## config.mk

```make
export PLATFORM = ihp-sg13g2
export DESIGN_NAME = pipe_stage_buf
export DESIGN_NICKNAME = d
export VERILOG_FILES = /design/src/rtl/pipe_stage_buf.sv
export SDC_FILE = /design/constraint.sdc
export NUM_CORES = 1
export LEC_CHECK = 0
export BUFFER_PORTS_ARGS = -buffer_cell sg13g2_buf_4
export CAP_MARGIN = 20
export CORE_ASPECT_RATIO = 2
export CORE_MARGIN = 20
export CORE_UTILIZATION = 51
export DETAILED_ROUTE_END_ITERATION = 10
export PLACE_DENSITY = 0.79
export REMOVE_ABC_BUFFERS = 1
export SYNTH_ARGS = -nofsm -noshare
export SYNTH_HDL_FRONTEND = slang
export SYNTH_SLANG_ARGS = --single-unit
```

## constraint.sdc

```tcl
create_clock -name clk -period 3.2 [get_ports clk]
set_input_delay 0.16 -clock clk [delete_from_list [all_inputs] [get_ports clk]]
set_output_delay 0.16 -clock clk [all_outputs]
set_load 0.02 [all_outputs]
```

## src/rtl/pipe_stage_buf.sv

```systemverilog
// pipe_stage_buf
//   Two-entry in-order skid buffer that sits between two pipeline stages.
//   Each entry carries {instr, pc, exc, bd}. A flush discards everything
//   and leaves a single handler bubble (instr=0, pc=HANDLER_PC, exc=0,
//   bd=0) at the head. It also counts the cycles in which downstream
//   stalls a valid head entry.
//
// Ports
//   clk        : sole clock, rising edge
//   reset      : asynchronous, active-high reset
//   flush      : exception request; drop contents, insert handler bubble
//   in_valid   : upstream offers an entry
//   in_ready   : buffer can take an entry (registered state only)
//   in_instr   : upstream instruction payload
//   in_pc      : upstream PC
//   in_exc     : upstream exception code
//   in_bd      : upstream branch-delay flag
//   out_valid  : head entry is valid
//   out_ready  : downstream accepts the head entry (0 = stall)
//   out_instr  : head entry instruction (0 when out_valid=0)
//   out_pc     : head entry PC (0 when out_valid=0)
//   out_exc    : head entry exception code (0 when out_valid=0)
//   out_bd     : head entry branch-delay flag (0 when out_valid=0)
//   count      : number of occupied entries, 0..2
//   stall_cnt  : saturating count of cycles with out_valid & !out_ready

module pipe_stage_buf #(
  parameter int unsigned          DATA_W     = 32,
  parameter int unsigned          PC_W       = 32,
  parameter int unsigned          EXC_W      = 5,
  parameter logic [PC_W-1:0]      HANDLER_PC = 32'h0000_4180
) (
  input  logic              clk,
  input  logic              reset,
  input  logic              flush,
  input  logic              in_valid,
  output logic              in_ready,
  input  logic [DATA_W-1:0] in_instr,
  input  logic [PC_W-1:0]   in_pc,
  input  logic [EXC_W-1:0]  in_exc,
  input  logic              in_bd,
  output logic              out_valid,
  input  logic              out_ready,
  output logic [DATA_W-1:0] out_instr,
  output logic [PC_W-1:0]   out_pc,
  output logic [EXC_W-1:0]  out_exc,
  output logic              out_bd,
  output logic [1:0]        count,
  output logic [15:0]       stall_cnt
);

  localparam int unsigned ENTRY_W = DATA_W + PC_W + EXC_W + 1;

  // Entry 0 is always the head; entry 1 only holds data when count=2.
  logic [ENTRY_W-1:0] entry0_q, entry0_d;
  logic [ENTRY_W-1:0] entry1_q, entry1_d;
  logic [1:0]         count_q, count_d;
  logic [15:0]        stall_cnt_q, stall_cnt_d;

  logic               push;
  logic               pop;
  logic [ENTRY_W-1:0] in_entry;
  logic [ENTRY_W-1:0] bubble_entry;

  assign in_entry     = {in_instr, in_pc, in_exc, in_bd};
  assign bubble_entry = {{DATA_W{1'b0}}, HANDLER_PC, {EXC_W{1'b0}}, 1'b0};

  // Handshake flags depend only on registered occupancy, so there is no
  // combinational path from out_ready to in_ready.
  assign in_ready  = (count_q != 2'd2);
  assign out_valid = (count_q != 2'd0);

  assign push = in_valid & in_ready & ~flush;
  assign pop  = out_valid & out_ready & ~flush;

  // Next-state for the entry storage. Flush wins over everything. A pop
  // always shifts entry 1 into the head; a push lands in the first free
  // slot after that shift, which keeps FIFO order on simultaneous
  // push/pop. Vacated slots are zeroed so stale data never lingers.
  always_comb begin
    entry0_d = entry0_q;
    entry1_d = entry1_q;
    count_d  = count_q;

    if (flush) begin
      entry0_d = bubble_entry;
      entry1_d = '0;
      count_d  = 2'd1;
    end else begin
      case ({push, pop})
        2'b11: begin
          // push implies count<2 and pop implies count>0, so count=1 here
          entry0_d = in_entry;
          entry1_d = '0;
        end
        2'b01: begin
          entry0_d = entry1_q;
          entry1_d = '0;
          count_d  = count_q - 2'd1;
        end
        2'b10: begin
          if (count_q == 2'd0) begin
            entry0_d = in_entry;
          end else begin
            entry1_d = in_entry;
          end
          count_d = count_q + 2'd1;
        end
        default: begin
          count_d = count_q;
        end
      endcase
    end
  end

  // Stall counter saturates rather than wrapping; only reset clears it.
  always_comb begin
    stall_cnt_d = stall_cnt_q;
    if (out_valid && !out_ready && (stall_cnt_q != 16'hFFFF)) begin
      stall_cnt_d = stall_cnt_q + 16'd1;
    end
  end

  always_ff @(posedge clk or posedge reset) begin
    if (reset) begin
      entry0_q    <= '0;
      entry1_q    <= '0;
      count_q     <= 2'd0;
      stall_cnt_q <= 16'd0;
    end else begin
      entry0_q    <= entry0_d;
      entry1_q    <= entry1_d;
      count_q     <= count_d;
      stall_cnt_q <= stall_cnt_d;
    end
  end

  // Payload outputs are forced to zero whenever the head is not valid.
  always_comb begin
    out_instr = '0;
    out_pc    = '0;
    out_exc   = '0;
    out_bd    = 1'b0;
    if (out_valid) begin
      {out_instr, out_pc, out_exc, out_bd} = entry0_q;
    end
  end

  assign count     = count_q;
  assign stall_cnt = stall_cnt_q;

endmodule

```

# Yosys cells after proc, flatten, opt, wreduce, memory -nomap -nowiden
# Cells that the tools add are included.
# Widths: inputs -> output; s select.
dict set report totals {
  register_bits 158
  in_bits 75
  out_inout_bits 90
  word_cells 42
}
dict set report op_classes {
  addsub 3
  eq_ne 7
  mux 12
  bitwise 5
  reduce_logical 11
}
# op count
set ops {}
lappend ops {{$mux 70} 4}
lappend ops {{$pmux 70 s3} 1}
lappend ops {{$pmux 70 s2} 1}
lappend ops {{$mux 32} 2}
lappend ops {{$add 16x1->16 const B} 1}
lappend ops {{$ne 16x16->1 const B} 1}
lappend ops {{$ne 3x3->1 const B} 2}
lappend ops {{$reduce_bool 3->1} 2}
lappend ops {{$mux 5} 1}
lappend ops {{$and 1x1->1} 4}
lappend ops {{$eq 2x2->1 const B} 2}
lappend ops {{$pmux 2 s2} 1}
lappend ops {{$reduce_and 2->1} 2}
lappend ops {{$reduce_bool 4->1} 1}
lappend ops {{$add 2x1->2 const B} 1}
lappend ops {{$eq 2x1->1 const B} 1}
lappend ops {{$logic_and 1x1->1} 2}
lappend ops {{$logic_not 2->1} 1}
lappend ops {{$mux 2} 1}
lappend ops {{$ne 2x2->1 const B} 1}
lappend ops {{$reduce_bool 2->1} 1}
lappend ops {{$reduce_or 2->1} 1}
lappend ops {{$sub 2x1->2 const B} 1}
lappend ops {{$logic_not 1->1} 1}
lappend ops {{other kinds (2)} 2}

# Logic depth before layout (Yosys ltp)
# Gate-level depths: netlist of run 1.
dict set report logic_depth {
  ltp_word 7
  ltp_mapped 10
  mapped_depth_nobuf 4
}

# Worst setup path after synthesis of run 1
# OpenSTA, ideal clock, no wires.
dict set report synth_path {
  path_kind {register -> register}
  start {reg count_q[0] (netlist: count[0])}
  end {reg entry0_q[0]}
  setup_ps 121
  t_arrival_ps 1117
  required_time_ps 3079
  slack_ps 1962
  stages_incl_launch_ff 11
  path_buffers 6
  period_less_slack_ps 1238
  path_cell_list {dfrbpq_1 > buf_8 > o21ai_1 > buf_4 > nor2b_2 > buf_8 > a21o_2 > buf_8 > buf_16 > buf_16 > o21ai_1}
}
dict set report synth_via {
  elab_chain_cells 6
  elab_cells_between_ends 15
  classes_between {5 x eq/ne; 2 x mux; 4 x bitwise; 4 x reduce/logical}
}
# element line_no
set synth_lines {}
lappend synth_lines {{start: declaration} 57} ;# logic [1:0] count_q, count_d;
lappend synth_lines {{start signal: assignment} 133} ;# count_q <= count_d;
lappend synth_lines {{$ne 2x2->1 or $reduce_bool 2->1 (tied branches)} {70, 71}}
lappend synth_lines {{$and 1x1->1 (on tied branches) (2 in a row)} {73, 74}}
lappend synth_lines {{$eq 2x2->1 or $eq 2x1->1 (tied branches)} 90} ;# case ({push, pop})
lappend synth_lines {{$pmux 70 s3 (tied with other cells)} 90}
lappend synth_lines {{$mux 70 or $reduce_and 2->1 (tied branches)} n/a}
lappend synth_lines {{end signal: assignment} 131} ;# entry0_q <= entry0_d;
lappend synth_lines {{end: declaration} 55} ;# logic [ENTRY_W-1:0] entry0_q, entry0_d;
# Several ways; a longest one is shown, not always the timed one.
# A chain may end at the register's enable or synchronous reset.

# Final worst setup path of run 1
dict set report layout_path {
  start {reg count_q[1] (netlist: count[1])}
  end {out out_pc[12]}
}
dict set report layout_via {
  elab_chain_cells 2
}
# element line_no
set layout_lines {}
lappend layout_lines {{$reduce_bool 2->1} 71} ;# assign out_valid = (count_q != 2'd0);
lappend layout_lines {{$mux 32} 144} ;# if (out_valid) begin
lappend layout_lines {{end: declaration} 45} ;# output logic [PC_W-1:0] out_pc,
# No other way between the ends.

==> results of run 1 <==
## power by group
| part | total [mW] | switching, mW | internal, mW |
|---|---|---|---|
| Combinational | 0.719 | 0.388 | 0.330 |
| Sequential | 2.95 | 0.0700 | 2.88 |
| Clock | 2.15 | 0.665 | 1.48 |
## area by class of cell
class	count	area (sq um)	share of cell area, %
clock buffers	49	1500	7.60
clock inverters	2	10.9	0.0550
inverters	76	415	2.10
multi-input cells	632	5580	28.2
flip-flops and latches	158	7740	39.1
repair buffers	371	4530	22.9
## sequential cells by signal, indices dropped and copies added, names as in the netlist
name       count
count          2
entry0_q      70
entry1_q      70
stall_cnt     16
## cell usage after synthesis
| cell | number | area share, % |
|---|---|---|
| dfrbpq_1 | 158 | 53 |
| nand2_1 | 148 | 7.3 |
| a21oi_1 | 146 | 9.0 |
| o21ai_1 | 78 | 4.8 |
| inv_1 | 75 | 2.8 |
| nand3_1 | 73 | 4.5 |
| and2_1 | 72 | 4.4 |
| nor3_1 | 69 | 4.3 |
| buf_1 | 58 | 2.9 |
| buf_2 | 15 | 0.93 |
| xnor2_1 | 9 | 0.89 |
| nand4_1 | 8 | 0.59 |
| buf_8 | 7 | 1.1 |
| nand2b_1 | 6 | 0.37 |
| nor2_1 | 6 | 0.30 |
| buf_16 | 4 | 1.2 |
| a22oi_1 | 3 | 0.22 |
| buf_4 | 3 | 0.30 |
| a21o_1 | 2 | 0.17 |
| mux2_1 | 2 | 0.25 |
| or2_1 | 2 | 0.12 |
| a21o_2 | 1 | 0.099 |
| and3_2 | 1 | 0.086 |
| and4_1 | 1 | 0.099 |
| inv_2 | 1 | 0.049 |
| nor2b_1 | 1 | 0.062 |
| nor2b_2 | 1 | 0.086 |
| nor4_1 | 1 | 0.074 |
| nor4_2 | 1 | 0.15 |
| or3_1 | 1 | 0.086 |
## routing by layer
metal	routed length [microns]	up-vias	track usage, %	part of all wire (%)
Metal1	-	3960	-	-
Metal2	18300	3495	28.3	55
Metal3	13700	236	13.9	41
Metal4	1450	0	0.173	4.3
Metal5	0	-	0	0
## path summary, 6_finish.rpt
path	end
max reg2reg	entry0_q[63]$_DFFE_PP0P_
min reg2reg	entry0_q[9]$_DFFE_PP0P_
min in group asynchronous	stall_cnt[1]$_DFFE_PP0P_
min	stall_cnt[0]$_DFFE_PP0P_
max in group asynchronous	entry1_q[59]$_DFFE_PP0P_
max	out_pc[12]
## cell families after synthesis
group,count (synthesis),synth area share (%)
AO/OA/AOI/OAI,230,14.3
XOR/XNOR,9,0.889
buffers and inverters,163,9.28
flip-flops,158,52.7
multiplexers,2,0.247
AND/OR/NAND/NOR,391,22.6
## worst max-delay path, cell delays in order, from the launching register on
cell and delay (ps):
dfrbpq_1 240, nor2_1 130, inv_2 110, buf_1 190, buf_1 210, buf_1 180, and2_1 140, buf_4 120
## what timing repair did
action,4_1_cts,5_1_grt
endpoints found under the hold margin,116,0
hold buffers,71,0
gates resized for setup,0,0
## metrics by stage
| step | util [%] | area (sq um) |
|---|---|---|
| after detailed placement | 61.1 | 17100 |
| final | 70.6 | 19800 |
| after global placement | 61.1 | 17100 |
| after CTS | 70.6 | 19800 |
| after global routing | 70.6 | 19800 |
| after floorplan | - | 13700 |
==> results.toml, run 1 <==
[placed_design]
dp_hpwl_microns = 25500
place.gp.congestion = 0.546
dpl.cell_count = 1166
pre_cts_slack_ps = 1530
io_buffer_count = 164

[logic_synthesis]
synth_seq_area_share_pct = 52.7
syn_inst = 953
ys_types = 30
syn_area_sq_um = 14700
syn-mean-instance-area_sq_um = 15.4
ys_ff_latch = 158
yosys_warnings = 1

[timing]
relSlewSlack_pct = 86.5
setup_viol = 0
tightest_slew_ps = 339
fin_ws_ps = 1340
period_share_pct = 58.1
holdWs_ps = 52.0
drv_fanout = 1
skew_ps = 7.33
hold_viol_final = 0
setup-tns-final_ps = 0
max_freq_ghz = 0.538
fin_crit_ps = 1860
slew_viol_final = 0
rsz0062_at_grt = "no"

[floorplan]
nWellTaps = 0
die_y_microns = 280
die-area_sq_um = 44800
start_util_pct = 52.4
io_pins = 165
row_count = 62
die_x_microns = 160
core_area_sq_um = 28000

[layout]
area_growth_pct = 34.7
diodes = 0
final_cell_mix = "buf_4, dfrbpq_1, nand2_1"
layout-drive-gt1-share_pct = 16.9
num-fill-cells = 1321
fin_cells = 1288
final_common_cell = "buf_4"
final_nets = 1363

[routing]
vias = 7691
remaining_drc_errors = 0
wire_per_inst_microns = 26.0
final_antenna_net_count = 0
drt_pass1_iterations = 5
drt-initial-drc-count = 379
via_per_inst = 5.97
wl_microns = 33400

[critical_path]
regToRegSetupSlack_ps = 1420
r2r_start = "count[1]$_DFFE_PP0P_"
required_ps = 3040
endpoint_kind = "output port"
start_kind = "flip-flop"
crit_type = "reg2out"
crit_start = "count[1]$_DFFE_PP0P_"
worst_r2r_path_depth = 8
worstPathMaxFanout = 8
worstPathArrival_ps = 1700

[power]
power.leakage_nw = 669
total_power_mw = 5.81
p_per_area_nw_per_um2 = 294
peakVddDrop_mv = 5.04

[cts]
cts-root-buf = "buf_8"
h-tree-depth = 5
cts_max_path_buffers = 3
postCtsSetupBuffers = 0
clock-sinks = 158
cts.reportedPaths.clkPinSlew_ps = 30
clock_latency_ps = 370
cts_buffers = 49
cts_tree = "built"

[grt]
grt_pass1_wl_microns = 52300
grt_usage_pct = 10.1
grt_overflow = 0
grt_pass1_vias = 7463
antenna_found_initial = 0
grt_max_degree = 17

[min_path]
min_path_type = "in2reg"
min-delay-start = "out_ready"
min_path_cells = 3

[status]
outcome = "complete, but fails checks"
violations = "max-fanout violations"

[job]
max_cap_violations = 0
Power figures use the tool's default switching activity.
==> inputs of run 2 (changes only) <==
Clock period 3.2 ns to 1.7 ns, I/O delays scaled along.
==> results.toml, run 2 (same netlist as run 1, synthesis figures left out) <==
[cts]
cts_buffers = 49
cts.reportedPaths.clkPinSlew_ps = 30
postCtsSetupBuffers = 0
h-tree-depth = 5
clock-sinks = 158
clock_latency_ps = 360
cts-root-buf = "buf_8"
cts_max_path_buffers = 3
cts_tree = "built"

[routing]
final_antenna_net_count = 0
vias = 7725
wl_metal3_microns = 14300
wl_microns = 34100
wl_metal4_microns = 1280
via_per_inst = 5.89
drt_pass1_iterations = 5
wl_metal2_microns = 18500
drt-initial-drc-count = 460
remaining_drc_errors = 0
wire_per_inst_microns = 26.0

[status]
violations = "max-fanout violations"
outcome = "complete, but fails checks"

[floorplan]
die_x_microns = 160
die_y_microns = 280
core_area_sq_um = 28000
nWellTaps = 0
row_count = 62
die-area_sq_um = 44800
start_util_pct = 52.4
io_pins = 165

[grt]
grt_usage_pct = 10.4
grt_overflow = 0
grt_pass1_wl_microns = 53700
antenna_found_initial = 0
grt_max_degree = 17
grt_pass1_vias = 7763

[timing]
period_share_pct = 90.0
skew_ps = 4.37
slew_viol_final = 0
hold_viol_final = 0
fin_crit_ps = 1530
setup_viol = 0
holdWs_ps = 274
fin_ws_ps = 169
tightest_slew_ps = 339
rsz0062_at_grt = "no"
max_freq_ghz = 0.653
setup-tns-final_ps = 0
relSlewSlack_pct = 86.5
drv_fanout = 1

[critical_path]
worstPathArrival_ps = 1450
endpoint_kind = "output port"
crit_type = "reg2out"
slowest_delay_ps = 230
start_kind = "flip-flop"
crit_chain = "buf_1, nor2_2, inv_2, buf_2, buf_2, and2_1, buf_4"
required_ps = 1620
critPathTopFamily = "buffers and inverters"
cp_num_buf_inv = 5
cp.depth = 7
worst_r2r_path_depth = 7
cp_slowest_cell = "dfrbpq_1"
worstPathMaxFanout = 8
crit_top_cell = "buf_2"

[layout]
area_growth_pct = 36.4
final_common_cell = "buf_4"
fin_cells = 1311
final_util_pct = 71.5
num-fill-cells = 1259
final_cell_mix = "buf_4, dfrbpq_1, nand2_1"
layout-drive-gt1-share_pct = 17.8
finalInstanceArea_sq_um = 20000
final_nets = 1386
diodes = 0

[power]
peakVddDrop_mv = 10.2
power.leakage_nw = 669
total_power_mw = 11.0
p_per_area_nw_per_um2 = 548

[placed_design]
io_buffer_count = 164
place.gp.congestion = 0.551
place_area_sq_um = 17300
dpl.cell_count = 1186
pre_cts_slack_ps = 230
dp_hpwl_microns = 25600

[min_path]
min_path_type = "in2async"

[job]
max_cap_violations = 0
[run 2: what timing repair did]
item | in CTS | in global routing
hold buffers | 74 | 0
resized for setup | 0 | 7
endpoints found under the hold margin | 146 | 0
setup endpoints to repair | 0 | 44
[run 2: worst register-to-register path: stages, from the launching register on]
cell and delay [ps]:
dfrbpq_1 230, o21ai_1 200, nor2b_2 170, buf_1 170
buf_1 210, buf_1 210, nand3_1 120, o21ai_1 60
[run 2: worst paths after layout]
path,from,end,slack (ps)
max in group asynchronous,reset,entry0_q[56]$_DFFE_PP0P_,1010
worst max-delay path,count[0]$_DFFE_PP0P_,out_pc[10],170
worst min-delay path,reset,entry1_q[26]$_DFFE_PP0P_,270
min in group clk,in_instr[22],entry1_q[60]$_DFFE_PP0P_,280
worst max register to register,count[1]$_DFFE_PP0P_,entry0_q[68]$_DFFE_PP0P_,190
worst min register to register,entry0_q[67]$_DFFE_PP0P_,entry0_q[67]$_DFFE_PP0P_,290
[run 2: final cells by class]
class                           instances  area [sq um]  share of cell area (%)
Sequential cell                       158          7740                    38.6
Clock buffer                           49          1500                    7.51
Multi-Input combinational cell        632          5590                    27.9
Inverter                               76           415                    2.07
Timing Repair Buffer                  394          4770                    23.8
Clock inverter                          2          10.9                  0.0544
[run 2: metal layers]
| layer | track usage [%] | vias up | part of all wire (%) |
|---|---|---|---|
| Metal3 | 14.9 | 209 | 42 |
| Metal1 | - | 4014 | - |
| Metal5 | 0 | - | 0.059 |
| Metal4 | 0.0816 | 3 | 3.7 |
| Metal2 | 28.2 | 3499 | 54 |
[run 2: report_power, final]
part | total [mW] | internal, mW | switching (mW)
clock network | 4.05 | 2.79 | 1.26
logic | 1.39 | 0.644 | 0.747
registers | 5.54 | 5.41 | 0.126
==> inputs of run 3 (changes only) <==
Settings changed: CORE_ASPECT_RATIO 2 to 0.9.
==> results.toml, run 3 (same netlist as run 1, synthesis figures left out) <==
[job]
max_cap_violations = 0

[floorplan]
die_x_microns = 219
row_count = 41
start_util_pct = 53.1
nWellTaps = 0
core_area_sq_um = 27700
die-area_sq_um = 44000
die_y_microns = 201
io_pins = 165

[routing]
vias = 7548
final_antenna_net_count = 0
wl_metal3_microns = 14100
wire_per_inst_microns = 25.3
wl_microns = 33100
wl_metal2_microns = 18000
via_per_inst = 5.76
remaining_drc_errors = 0
drt-initial-drc-count = 469
drt_pass1_iterations = 5
wl_metal4_microns = 987

[grt]
grt_pass1_wl_microns = 51600
grt_usage_pct = 10.1
grt_pass1_vias = 7558
grt_max_degree = 17
grt_overflow = 0
antenna_found_initial = 0

[timing]
slew_viol_final = 0
period_share_pct = 92.9
skew_ps = 3.47
tightest_slew_ps = 337
setup_viol = 0
hold_viol_final = 0
setup-tns-final_ps = 0
relSlewSlack_pct = 86.6
rsz0062_at_grt = "no"
fin_crit_ps = 1580
drv_fanout = 1
max_freq_ghz = 0.633

[status]
violations = "max-fanout violations"
outcome = "complete, but fails checks"

[placed_design]
io_buffer_count = 164
place_area_sq_um = 17300
dp_hpwl_microns = 24600
place.gp.congestion = 0.538

[critical_path]
cp.depth = 7
slowest_delay_ps = 250
start_kind = "flip-flop"
crit_start = "count[1]$_DFFE_PP0P_"
required_ps = 1620
cp_num_buf_inv = 5
critPathTopFamily = "buffers and inverters"
crit_chain = "nor2_2, buf_1, inv_2, buf_2, buf_1, and2_1, buf_4"
crit_top_cell = "buf_1"
worst_r2r_path_depth = 8
cp-endpoint = "out_pc[15]"
worstPathMaxFanout = 8
regToRegSetupSlack_ps = 140
crit_type = "reg2out"
r2r_start = "count[1]$_DFFE_PP0P_"
worstPathArrival_ps = 1490
reg2reg_to = "entry0_q[19]$_DFFE_PP0P_"
endpoint_kind = "output port"
cp_slowest_cell = "dfrbpq_1"

[layout]
final_nets = 1385
layout-drive-gt1-share_pct = 18.6
finalInstanceArea_sq_um = 20000
diodes = 0
area_growth_pct = 36.5
final_common_cell = "buf_4"
final_cell_mix = "buf_4, dfrbpq_1, nand2_1"

[cts]
postCtsSetupBuffers = 0
cts_tree = "built"
cts_buffers = 49
cts.reportedPaths.clkPinSlew_ps = 30
clock_latency_ps = 370
clock-sinks = 158
h-tree-depth = 5
cts_max_path_buffers = 3
cts-root-buf = "buf_8"

[min_path]
min_path_type = "in2async"

[power]
p_per_area_nw_per_um2 = 547
peakVddDrop_mv = 30.0
power.leakage_nw = 651
-- run 3: changes by cell type in the layout (fill, tap and decap cells not counted), sizes merged --
cell and change:
buf -1
-- run 3: cell type report --
cell class                 instances  area (sq um)
multi-input combinational        632          5590
timing repair buffer             393          4790
clock inverter                     2          10.9
clock buffer                      49          1500
fill                            1216          7630
sequential                       158          7740
inverter                          76           415
-- run 3: worst min-delay path by stage --
stage | endpoint | startpoint | slack, ps | cells after the start
after CTS | entry1_q[51]$_DFFE_PP0P_ | reset | 120 | 2
after detailed placement | count[1]$_DFFE_PP0P_ | flush | 240 | 2
final | entry1_q[51]$_DFFE_PP0P_ | reset | 130 | 2
after global placement | count[1]$_DFFE_PP0P_ | flush | 240 | 2
after floorplan | count[1]$_DFFE_PP0P_ | flush | 140 | 1
after global routing | entry1_q[51]$_DFFE_PP0P_ | reset | 130 | 2
-- run 3: through the flow --
stage / std cells / worst slack (ps) / hold slack [ps] / power [mW] / utilization, %
after floorplan: 866 / -2220 / 138 / 6.20 / -
after global placement: 1185 / 278 / 245 / 6.82 / 62.5
after detailed placement: 1185 / 226 / 240 / 6.84 / 62.5
after CTS: 1310 / 54.0 / 122 / 11.0 / 72.4
after global routing: 1310 / 15.0 / 132 / 11.3 / 72.4
final: 1310 / 121 / 126 / 11.0 / 72.4
-- run 3: repair_timing --
item / 4_1_cts / 5_1_grt
endpoints found under the setup margin: 1 / 41
resized for setup: 1 / 6
hold buffers: 74 / 0
endpoints found under the hold margin: 144 / 0
-- run 3: power breakdown --
part	switching [mW]	internal, mW
sequential	0.127	5.41
combinational	0.742	0.649
clock	1.24	2.79
-- run 3: routing by layer --
metal / vias to the layer above / global-route usage, % / part of all wire (%)
Metal3: 191 / 15.4 / 43
Metal5: - / 0 / 0.042
Metal2: 3347 / 26.2 / 54
Metal1: 4004 / - / -
Metal4: 6 / 0.0924 / 3.0
